$ cat src/rtl/tag_allocator_pkg.sv
// Constants and encodings shared by the ROB, dispatch and the tag allocator.
package tag_allocator_pkg;

    localparam int ROB_TAG_W = 5;
    localparam int ROB_DEPTH = 32;

    typedef enum logic [1:0] {
        INST_RD_VALID = 2'b00,
        INST_BRANCH   = 2'b01,
        INST_STORE    = 2'b10
    } inst_type_e;

endpackage

$ cat src/rtl/tag_fifo_ptr.sv
// Head/tail pointers and occupancy count for the tag free-list FIFO.
// Pointers wrap naturally; full/empty come only from the count.
module tag_fifo_ptr
    import tag_allocator_pkg::*;
#(
    parameter int TAG_W = ROB_TAG_W,
    parameter int DEPTH = ROB_DEPTH
) (
    input  logic             clock,
    input  logic             reset,
    input  logic             flush_i,
    input  logic             pop_i,
    input  logic             push_i,
    output logic [TAG_W-1:0] head_o,
    output logic [TAG_W-1:0] tail_o,
    output logic [TAG_W:0]   count_nxt_o,
    output logic             empty_o,
    output logic             full_o
);

    localparam logic [TAG_W:0] FULL_CNT = (TAG_W+1)'(DEPTH);

    logic [TAG_W-1:0] head_q, head_d;
    logic [TAG_W-1:0] tail_q, tail_d;
    logic [TAG_W:0]   count_q, count_d;

    assign empty_o = (count_q == '0);
    assign full_o  = (count_q == FULL_CNT);

    always_comb begin
        head_d  = head_q;
        tail_d  = tail_q;
        count_d = count_q;
        if (flush_i) begin
            head_d  = '0;
            tail_d  = '0;
            count_d = FULL_CNT;
        end else begin
            if (pop_i)  head_d = head_q + 1'b1;
            if (push_i) tail_d = tail_q + 1'b1;
            if (push_i && !pop_i)      count_d = count_q + 1'b1;
            else if (pop_i && !push_i) count_d = count_q - 1'b1;
        end
    end

    always_ff @(posedge clock or posedge reset) begin
        if (reset) begin
            head_q  <= '0;
            tail_q  <= '0;
            count_q <= FULL_CNT;
        end else begin
            head_q  <= head_d;
            tail_q  <= tail_d;
            count_q <= count_d;
        end
    end

    assign head_o      = head_q;
    assign tail_o      = tail_q;
    assign count_nxt_o = count_d;

    a_no_underflow: assert property (@(posedge clock) disable iff (reset)
        !(pop_i && !push_i && empty_o));
    a_no_overflow: assert property (@(posedge clock) disable iff (reset)
        !(push_i && !pop_i && full_o));
    a_count_range: assert property (@(posedge clock) disable iff (reset)
        count_q <= FULL_CNT);

endmodule

$ cat src/rtl/tag_allocator.sv
// Free-list manager for ROB tags: offers the head tag to dispatch, reclaims
// retired tags, reloads on Flush. Optional TAG_CHECK_EN adds double-free checking.
module tag_allocator
    import tag_allocator_pkg::*;
#(
    parameter int TAG_W = ROB_TAG_W,
    parameter int DEPTH = ROB_DEPTH
) (
    input  logic             clock,
    input  logic             reset,
    input  logic             Alloc_req,
    output logic [TAG_W-1:0] Alloc_tag,
    output logic             Alloc_valid,
    input  logic             Retire_valid,
    input  logic [TAG_W-1:0] Retire_rd_tag,
    input  logic             Flush,
    output logic [TAG_W:0]   Free_count,
`ifdef TAG_CHECK_EN
    output logic             Dup_free_err,
`endif
    output logic             Overflow_err
);

    logic [TAG_W-1:0] mem_q [DEPTH];
    logic [TAG_W-1:0] head, tail;
    logic [TAG_W:0]   count_nxt;
    logic             empty, full;
    logic             alloc, free;
    logic [TAG_W:0]   free_count_q;
    logic             ovf_q;

    assign alloc = Alloc_req & ~empty;

`ifdef TAG_CHECK_EN
    logic [DEPTH-1:0] busy_q, busy_d;
    logic             dup_q, dup_hit;

    // Free is judged against the pre-cycle busy state, so a same-cycle alloc can't legitimize it.
    assign dup_hit = Retire_valid & ~busy_q[Retire_rd_tag];
    assign free    = Retire_valid & ~full & busy_q[Retire_rd_tag];

    always_comb begin
        busy_d = busy_q;
        if (free)  busy_d[Retire_rd_tag] = 1'b0;
        if (alloc) busy_d[head]          = 1'b1;
    end

    always_ff @(posedge clock or posedge reset) begin
        if (reset) begin
            busy_q <= '0;
            dup_q  <= 1'b0;
        end else if (Flush) begin
            busy_q <= '0;
            dup_q  <= 1'b0;
        end else begin
            busy_q <= busy_d;
            dup_q  <= dup_hit;
        end
    end

    assign Dup_free_err = dup_q;
`else
    assign free = Retire_valid & ~full;
`endif

    tag_fifo_ptr #(
        .TAG_W (TAG_W),
        .DEPTH (DEPTH)
    ) u_ptr (
        .clock       (clock),
        .reset       (reset),
        .flush_i     (Flush),
        .pop_i       (alloc),
        .push_i      (free),
        .head_o      (head),
        .tail_o      (tail),
        .count_nxt_o (count_nxt),
        .empty_o     (empty),
        .full_o      (full)
    );

    always_ff @(posedge clock or posedge reset) begin
        if (reset) begin
            for (int i = 0; i < DEPTH; i++) mem_q[i] <= TAG_W'(i);
        end else if (Flush) begin
            for (int i = 0; i < DEPTH; i++) mem_q[i] <= TAG_W'(i);
        end else if (free) begin
            mem_q[tail] <= Retire_rd_tag;
        end
    end

    // Overflow is sticky across Flush; only reset clears it.
    always_ff @(posedge clock or posedge reset) begin
        if (reset) begin
            ovf_q        <= 1'b0;
            free_count_q <= (TAG_W+1)'(DEPTH);
        end else begin
            if (!Flush && Retire_valid && full) ovf_q <= 1'b1;
            free_count_q <= count_nxt;
        end
    end

    assign Alloc_tag    = mem_q[head];
    assign Alloc_valid  = ~empty;
    assign Free_count   = free_count_q;
    assign Overflow_err = ovf_q;

endmodule
$ cat config.mk
export PLATFORM = ihp-sg13g2
export DESIGN_NAME = tag_allocator
export DESIGN_NICKNAME = d
export VERILOG_FILES = /design/src/rtl/tag_allocator_pkg.sv /design/src/rtl/tag_fifo_ptr.sv /design/src/rtl/tag_allocator.sv
export SDC_FILE = /design/constraint.sdc
export NUM_CORES = 1
export LEC_CHECK = 0
export BUFFER_PORTS_ARGS = -buffer_cell sg13g2_buf_2
export CAP_MARGIN = 20
export CORE_UTILIZATION = 25
export DETAILED_ROUTE_END_ITERATION = 10
export PLACE_DENSITY_LB_ADDON = 0.05
export RECOVER_POWER = 25
export SYNTH_ARGS = -nofsm -noshare
export SYNTH_HDL_FRONTEND = slang
export SYNTH_SLANG_ARGS = --single-unit
$ cat constraint.sdc
create_clock -name clock -period 4.5 [get_ports clock]
set_input_delay 0.225 -clock clock [delete_from_list [all_inputs] [get_ports clock]]
set_output_delay 0.225 -clock clock [all_outputs]
set_load 0.01 [all_outputs]
# After elaboration in Yosys (flattened, before gate mapping)
# Index checks and enable logic that the tools add are counted.
# W data, S select, Z words.
# word_totals
regBits	177
input_bits	10
# classes
add_sub_neg	4
magnitude_cmp	3
n_eq_ne	1
n_mux	15
bitwise_logic	6
n_reduce_logical	12
# ops
cell	n
$mux W160	2
$bwmux W160	1
$mux W5	7
$bmux W5 S5	1
$demux W5 S5	1
$mux W6	3
$ge A6 B6 Y1 const B	2
$not A5 Y6	2
$add A5 B1 Y5 const B	2
$add A6 B1 Y6 const B	1
$eq A6 B6 Y1 const B	1
$logic_not A6 Y1	1
$lt A6 B1 Y1 const B	1
$sub A6 B1 Y6 const B	1
$logic_and A1 B1 Y1	5
$reduce_bool A2 Y1	2
$logic_not A1 Y1	3
$reduce_bool A3 Y1	1
$and A1 B1 Y1	2
$not A1 Y1	2

# Longest topological paths before layout
# Gate-level depths: netlist of run 1.
# logic_depth
ltp_word	8
ltp_mapped	9
depth_no_buf	5

# Modules after synthesis
# A second synthesis of run 1 with hierarchy kept.
# hier_totals
hier_cells	1089
hier_area_um2	18052.6
# by_module_without_submodules
module	n_inst	cells_each	area_per_inst_um2	seq_area_each_um2
tag_allocator	1	1001	16541.3	8181.1
tag_fifo_ptr	1	88	1511.3	783.8

# Worst setup path after synthesis of run 1
# OpenSTA, ideal clock, no wires.
# synth_path
kind	register to output
from	register u_ptr.head_q[0] (netlist: u_ptr.head_o[0])
to	output Alloc_tag[0]
t_arrival_ps	1125
required_ps	4275
path_slack_ps	3150
stages_incl_launch_ff	7
path_buffers	2
path_cell_list	dfrbpq_1 buf_4 inv_2 buf_2 mux4_1 mux4_1 mux2_1
# synth_between
elab_chain_len	4
# synth_lines
item	line	source
start: declaration	tag_fifo_ptr.sv:23	logic [TAG_W-1:0] head_q, head_d;
start signal: assignment	tag_fifo_ptr.sv:48	head_q <= '0;
start signal: assignment	tag_fifo_ptr.sv:52	head_q <= head_d;
$not A5 Y6 (not written as such)	tag_allocator.sv:103	assign Alloc_tag = mem_q[head];
$bmux W5 S5	tag_allocator.sv:103	
$mux W5 (not written as such) (2 in series)	tag_allocator.sv:103	
end: declaration	tag_allocator.sv:12	output logic [TAG_W-1:0] Alloc_tag,
# Every way passes these cells. The select of a mux whose other input is x is not followed.

# Final worst setup path of run 1
# layout_path
from	register u_ptr.head_q[0] (netlist: u_ptr.head_o[0])
to	output Alloc_tag[4]
# The elaborated chain is that of the path after synthesis.

==> results of run 1 <==
## through the flow
stage / worst slack [ps] / power [mW] / hold WS, ps / cells
6_report: 1960 / 4.39 / 61.1 / 1068
3_3_place_gp: 2340 / 2.80 / 287 / 1003
5_1_grt: 1750 / 4.55 / 16.6 / 1068
2_1_floorplan: 1060 / 2.73 / 277 / 956
3_5_place_dp: 2300 / 2.80 / 290 / 1003
4_1_cts: 1870 / 4.43 / 21.2 / 1068
## worst max-delay path: stages (launching register included)
cell and delay, ps:
dfrbpq_1 190, buf_1 290, buf_1 340, buf_1 350, mux4_1 310, and2_1 80
a21oi_1 70, mux4_1 210, buf_2 100
## placed cells by master (no fill, tap or decap), types with 18 or more instances in the layout
| cell | count |
|---|---|
| buf_8 | 33 |
| a21oi_1 | 75 |
| and2_1 | 35 |
| buf_1 | 123 |
| nand3_1 | 42 |
| mux4_1 | 47 |
| or2_1 | 18 |
| inv_1 | 87 |
| buf_2 | 21 |
| dfrbpq_1 | 177 |
| nor2_1 | 86 |
| nand2_1 | 87 |
| o21ai_1 | 35 |
| mux2_1 | 94 |
## area by class of cell
class | instances | area (µm²) | share of cell area
Sequential cell | 177 | 8670 | 0.445
Timing Repair Buffer | 145 | 1100 | 0.0564
Clock buffer | 49 | 1500 | 0.0772
Clock inverter | 15 | 81.6 | 0.00419
Multi-Input combinational cell | 607 | 7710 | 0.396
Inverter | 75 | 428 | 0.0220
## sequential cells by signal (all words and copies together) (netlist names)
signal / count
mem_q: 160
Overflow_err: 1
u_ptr.count_q: 6
u_ptr.tail_o: 5
u_ptr.head_o: 5
## per-layer routing
layer | vias up | global-route usage
Metal3 | 31 | 0.113
Metal2 | 3441 | 0.143
Metal5 | - | 0
Metal1 | 3622 | -
Metal4 | 0 | 0
## power by group
group	switching, mW	internal, mW	total (mW)
sequential	0.0310	2.19	2.22
clock	0.556	1.07	1.63
combinational	0.303	0.239	0.542
## worst max-delay path by stage
stage                   end  cells past startpoint
3_3_place_gp   Alloc_tag[4]                      7
6_report       Alloc_tag[4]                      8
5_1_grt        Alloc_tag[1]                      7
4_1_cts        Alloc_tag[4]                      7
3_5_place_dp   Alloc_tag[4]                      7
2_1_floorplan  Overflow_err                      1
## logic make-up (layout without fill, tap and decap cells)
logic type | Yosys count | after routing | synth area share
muxes | 145 | 145 | 0.199
and+or+nand+nor | 326 | 326 | 0.154
xor gates and xnor gates | 11 | 11 | 0.00887
DFF | 177 | 177 | 0.482
AOI/OAI and AO/OA | 125 | 125 | 0.0664
buffers and inverters | 172 | 284 | 0.0897
==> impl_metrics.ini, run 1 <==
[outcome]
status = finished with violations
failed_checks = fanout limit

[clock_network]
cts_buffers = 49
cts_setup_buffers = 0
hold_buffers = 1
clockBufferDepth = 3
cts_tree = done
insertion_delay_ps = 380
cts.sinks = 177
cts_resized = 0
htreeDepth = 5
cts-root-buf = buf_8
path_clk_slew_ps = 30

[synthesis]
synthTopCellsByArea = dfrbpq_1 (48%), mux4_1 (10%), mux2_1 (9.5%)
synth_top_area_cell = dfrbpq_1
yosysWarnings = 1
synth_cells = 956
ys_types = 44
synth_common_cells = dfrbpq_1 (177), mux2_1 (94), nand2_1 (87)
syn-num-nets = 966
netlist_area_um2 = 18000
synth_top_area_frac = 0.482
yosysMostFrequentCell = dfrbpq_1
ys_ff_latch = 177
synth_area_per_cell_um2 = 18.8
synthFlopType = dfrbpq_1
ys_seq_area_frac = 0.482

[drt]
finalWirelength_um = 43800
wl_metal4_um = 118
via_per_inst = 6.64
num_vias = 7094
drc_errors = 0
wl_per_cell_um = 41.0
dr.first_iter.drc_count = 247
metal3_wirelength_um = 21400
dr.pass1.iters = 4
top_layer_used = Metal4
wl_metal2_um = 22200
ant_nets = 0

[floorplanning]
coreArea_um2 = 70900
die-area_um2 = 92000
pin_count = 23
rows = 70
die-width_um = 303
start_util = 0.254
nWellTaps = 0
die_y_um = 303

[critical_path]
worstReg2RegEnd = mem_q[38]
rrSetupSlack_ps = 2630
cp.arrival_ps = 2320
cp_max_fo = 8
crit_path_start_kind = register
reg2reg_from = u_ptr.count_q[1]
worstSetupEndpointType = output port
crit_path_start = u_ptr.head_o[0]
cp.required_ps = 4280
worst-r2r-cell-count = 7
criticalPathCategory = register to output port

[timing]
finalCritPeriodShare = 0.565
fin_crit_ps = 2540
worst_pin_slew_ps = 628
finClkSkew_ps = 8.10
max_freq_ghz = 0.393
slew-limit-headroom = 0.750
drv_slew = 0
fin_tns_setup_ps = 0
grt_setup_unrepaired = no
hold_viol = 0
drv_fanout = 1
setup_viol = 0

[global_routing]
antenna_found_initial = 0
overflow = 0
grt_pass1_vias = 7999
grt_pass1_wl_um = 64500
grt_start_max_net_pins = 17
grt.total_usage = 0.0634

[min_path]
hold_class = primary input to register
holdPathStages = 3
whs_endpoint = mem_q[2]
worstHoldStart = Retire_rd_tag[2]

[finish]
fin_util = 0.275
drive_gt1_frac = 0.101
layout.nets = 1065
syn_to_final_growth_pct = 8.33
fill_cells = 4775
final_area_um2 = 19500
num_antenna_cells = 0

[power_and_ir_drop]
vdd_drop_max_uv = 2010
power.density_nw_per_um2 = 225
total_leakage_power_nw = 3300

[placement]
gp_congestion = 0.460
dpl.hpwl_um = 33000
place_area_um2 = 17900
port_buffers = 22

[flow_run]
cap_violations = 0
(Power assumes the default switching activity.)
==> inputs of run 2 (changes only) <==
clock period = 2.3 ns   (was 4.5 ns; I/O delays follow)
==> impl_metrics.ini, run 2 (synthesis results as in run 1) <==
[finish]
syn_to_final_growth_pct = 9.33
layout.nets = 1078
largest_reg_flops = 160
num_antenna_cells = 0
final_common_cell = dfrbpq_1
top_regs = mem_q: 160 flops, u_ptr.count_q: 6 flops
drive_gt1_frac = 0.110
layout_common_cells = dfrbpq_1 (177), buf_1 (122), mux2_1 (94)
top_register = mem_q

[timing]
slew-limit-headroom = 0.781
worst_pin_slew_ps = 548
setup_viol = 0
max_freq_ghz = 0.486
finClkSkew_ps = 7.03
drv_fanout = 1
finalCritPeriodShare = 0.894
grt_setup_unrepaired = no
setup_ws_ps = 244
drv_slew = 0
hold_viol = 0
fin_tns_setup_ps = 0
fin_crit_ps = 2060

[drt]
dr.pass1.iters = 4
metal3_wirelength_um = 21200
wl_metal2_um = 23800
finalWirelength_um = 45100
wl_per_cell_um = 41.7
via_per_inst = 6.54
ant_nets = 0
num_vias = 7072
drc_errors = 0
wl_metal4_um = 111
dr.first_iter.drc_count = 276

[power_and_ir_drop]
total_leakage_power_nw = 3290
power.density_nw_per_um2 = 438
vdd_drop_max_uv = 8780

[clock_network]
cts_tree = done
clockBufferDepth = 3
insertion_delay_ps = 390
cts-root-buf = buf_8
cts.sinks = 177
cts_buffers = 49
htreeDepth = 5
path_clk_slew_ps = 30

[flow_run]
cap_violations = 0

[global_routing]
grt_pass1_vias = 7987
grt_start_max_net_pins = 17
overflow = 0
grt.total_usage = 0.0654
grt_pass1_wl_um = 66100
antenna_found_initial = 0

[critical_path]
cp.arrival_ps = 1940
crit_path_start_kind = register
criticalPathCategory = register to output port
cp_max_fo = 7
cp.required_ps = 2180
worstSetupEndpointType = output port

[placement]
port_buffers = 22
dpl.hpwl_um = 34100
gp_congestion = 0.461
dp_slack_ps = 486

[floorplanning]
rows = 70
pin_count = 23
coreArea_um2 = 70900
die-width_um = 303
die_y_um = 303
nWellTaps = 0
start_util = 0.254
die-area_um2 = 92000

[outcome]
failed_checks = fanout limit
status = finished with violations

[min_path]
hold_class = primary input to register
[run 2: cell count changes in the layout (fill, tap and decap cells not counted)]
| cell | before | now |
|---|---|---|
| buf_1 | 123 | 122 |
| buf_2 | 21 | 29 |
| buf_8 | 33 | 35 |
| dlygate4sd3_1 | 1 | 5 |
| inv_1 | 87 | 86 |
| inv_2 | 1 | 2 |
[run 2: power breakdown]
| part | internal (mW) | switching, mW |
|---|---|---|
| registers | 4.29 | 0.0632 |
| clock network | 2.09 | 1.09 |
| logic | 0.484 | 0.600 |
| total | 6.86 | 1.75 |
[run 2: final cells by class]
| class | count | area [µm²] |
|---|---|---|
| inverters | 75 | 430 |
| repair buffers | 158 | 1280 |
| clock buffers | 49 | 1500 |
| clock inverters | 15 | 81.6 |
| fillers | 4752 | 51200 |
| flip-flops and latches | 177 | 8670 |
| multi-input cells | 607 | 7710 |
[run 2: what timing repair did]
action / 4_1_cts / 5_1_grt
resized for setup: 0 / 2
hold endpoints to repair: 6 / 1
setup buffers: 0 / 0
hold buffers: 4 / 1
setup endpoints to repair: 0 / 4
[run 2: worst max-delay path: stages, from the launching register on]
cell	delay (ps)
dfrbpq_1	230
buf_1	260
buf_1	230
mux4_1	290
mux4_1	230
nand2_1	60
o21ai_1	140
buf_2	130
[run 2: path summary, 6_finish.rpt]
| kind | start | end | slack (ps) | cells after the start |
|---|---|---|---|---|
| max in group asynchronous | reset | mem_q[47] | 990 | 6 |
| max | u_ptr.head_o[0] | Alloc_tag[1] | 240 | 7 |
| max reg2reg | u_ptr.count_q[1] | mem_q[57] | 630 | 6 |
| min | Retire_rd_tag[2] | mem_q[17] | 40 | 3 |
| min in group asynchronous | reset | mem_q[143] | 360 | 3 |
| min reg2reg | mem_q[88] | mem_q[88] | 300 | 2 |
[run 2: metal layers]
layer   global-route usage  part of all wire  up-vias
Metal1                   -                 -     3641
Metal4                   0            0.0025        0
Metal3               0.112              0.47       27
Metal2               0.154              0.53     3404
Metal5                   0                 0        -
[run 2: per-stage QoR]
stage	std cells	hold WS [ps]	total power [mW]	utilization	instance area, µm²
floorplan	956	277	5.32	-	18000
global placement	1012	291	5.51	0.254	18000
detailed placement	1012	292	5.50	0.254	18000
CTS	1080	0.810	8.70	0.278	19700
global route	1081	20.6	8.94	0.278	19700
finish	1081	43.2	8.62	0.278	19700
==> inputs of run 3 (changes only) <==
PLACE_DENSITY_LB_ADDON = unset   (was 0.05)
==> impl_metrics.ini, run 3 (synthesis results as in run 1) <==
[outcome]
status = finished with violations
failed_checks = fanout limit

[floorplanning]
pin_count = 23
die-area_um2 = 92000
die_y_um = 303
coreArea_um2 = 70900
die-width_um = 303
nWellTaps = 0
rows = 70
start_util = 0.254

[drt]
wl_metal4_um = 1160
wl_metal2_um = 18500
ant_nets = 0
finalWirelength_um = 35800
via_per_inst = 6.78
dr.first_iter.drc_count = 428
metal3_wirelength_um = 16100
wl_per_cell_um = 33.4
dr.pass1.iters = 5
drc_errors = 0
num_vias = 7277

[finish]
fill_cells = 4701
final_cell_count_no_fill = 1073
top_regs = mem_q: 160 flops, u_ptr.count_q: 6 flops
multiInputGateArea_um2 = 7710
top_register = mem_q
num_antenna_cells = 0
regArea_um2 = 8670
layout.nets = 1070
largest_reg_flops = 160
syn_to_final_growth_pct = 8.85
drive_gt1_frac = 0.106
layout_common_cells = dfrbpq_1 (177), buf_1 (118), mux2_1 (94)
final_common_cell = dfrbpq_1

[critical_path]
criticalPathCategory = register to output port
cp.arrival_ps = 1990
worstSetupEndpointType = output port
cp.required_ps = 2180
cp_max_fo = 8
crit_path_start_kind = register

[clock_network]
htreeDepth = 5
cts-root-buf = buf_8
cts_tree = done
insertion_delay_ps = 380
cts_resized = 0
cts_buffers = 49
clockBufferDepth = 3
cts.sinks = 177
path_clk_slew_ps = 30

[timing]
slew-limit-headroom = 0.776
fin_tns_setup_ps = 0
finalCritPeriodShare = 0.917
fin_crit_ps = 2110
drv_slew = 0
drv_fanout = 1
max_freq_ghz = 0.474
hold_viol = 0
worst_pin_slew_ps = 562
grt_setup_unrepaired = no
setup_viol = 0
finClkSkew_ps = 10.6

[power_and_ir_drop]
power.density_nw_per_um2 = 434
total_leakage_power_nw = 3310
vdd_drop_max_uv = 7100

[global_routing]
grt_pass1_vias = 7628
grt_start_max_net_pins = 17
antenna_found_initial = 0
overflow = 0
grtUsagemetal2 = 0.129
grt.total_usage = 0.0513
grt_util_metal3 = 0.0807
grt_pass1_wl_um = 55200
grt_busiest_layer = Metal2
metal4_usage = 0.000599

[placement]
gp_congestion = 0.461
dp.cells = 1004
dpl.hpwl_um = 26600
port_buffers = 22

[min_path]
hold_class = primary input to register

[flow_run]
cap_violations = 0
-- run 3: cell count changes in the layout (fill, tap and decap cells not counted), sizes merged --
cell,delta
buf,-8
-- run 3: final cells by class --
class / count / area share
Inverter: 75 / 0.0219
Timing Repair Buffer: 150 / 0.0609
Multi-Input combinational cell: 607 / 0.394
Clock buffer: 49 / 0.0768
Sequential cell: 177 / 0.443
Clock inverter: 15 / 0.00417
-- run 3: per-layer routing --
metal / vias up / part of all wire
Metal5: - / 0
Metal2: 3478 / 0.52
Metal3: 164 / 0.45
Metal1: 3635 / -
Metal4: 0 / 0.032
-- run 3: stage by stage --
| step | setup slack [ps] | utilization | cell area [µm²] | total power, mW | hold WS, ps |
|---|---|---|---|---|---|
| global route | 28.5 | 0.276 | 19600 | 8.75 | 25.7 |
| finish | 191 | 0.276 | 19600 | 8.51 | 58.4 |
| CTS | 107 | 0.276 | 19600 | 8.53 | 11.7 |
| global placement | 547 | 0.253 | 17900 | 5.41 | 287 |
| floorplan | 448 | - | 18000 | 5.32 | 277 |
| detailed placement | 531 | 0.253 | 17900 | 5.42 | 290 |
-- run 3: critical path: stages, from the launching register on --
cell      delay [ps]
dfrbpq_1         300
inv_1            320
buf_4            260
mux4_1           190
mux4_1           260
mux2_1           180
buf_2            100
-- run 3: report_power, final --
group          total, mW  internal, mW  switching, mW
registers           4.36          4.29         0.0662
clock network       3.12          2.08           1.03
logic               1.03         0.472          0.562
total               8.51          6.85           1.66
-- run 3: worst paths after layout --
check,to,from,slack (ps),depth (start not counted)
min in group asynchronous,mem_q[28],reset,350,3
max in group asynchronous,mem_q[20],reset,1400,5
setup reg to reg,mem_q[117],u_ptr.count_q[1],580,7
hold / removal,u_ptr.count_q[4],Alloc_req,60,4
hold reg to reg,mem_q[125],mem_q[125],300,2
setup / recovery,Alloc_tag[0],u_ptr.head_o[2],190,6
-- run 3: what timing repair did --
action                    CTS  global route
hold buffers                4             1
hold endpoints to repair    7             1
setup buffers               0             0
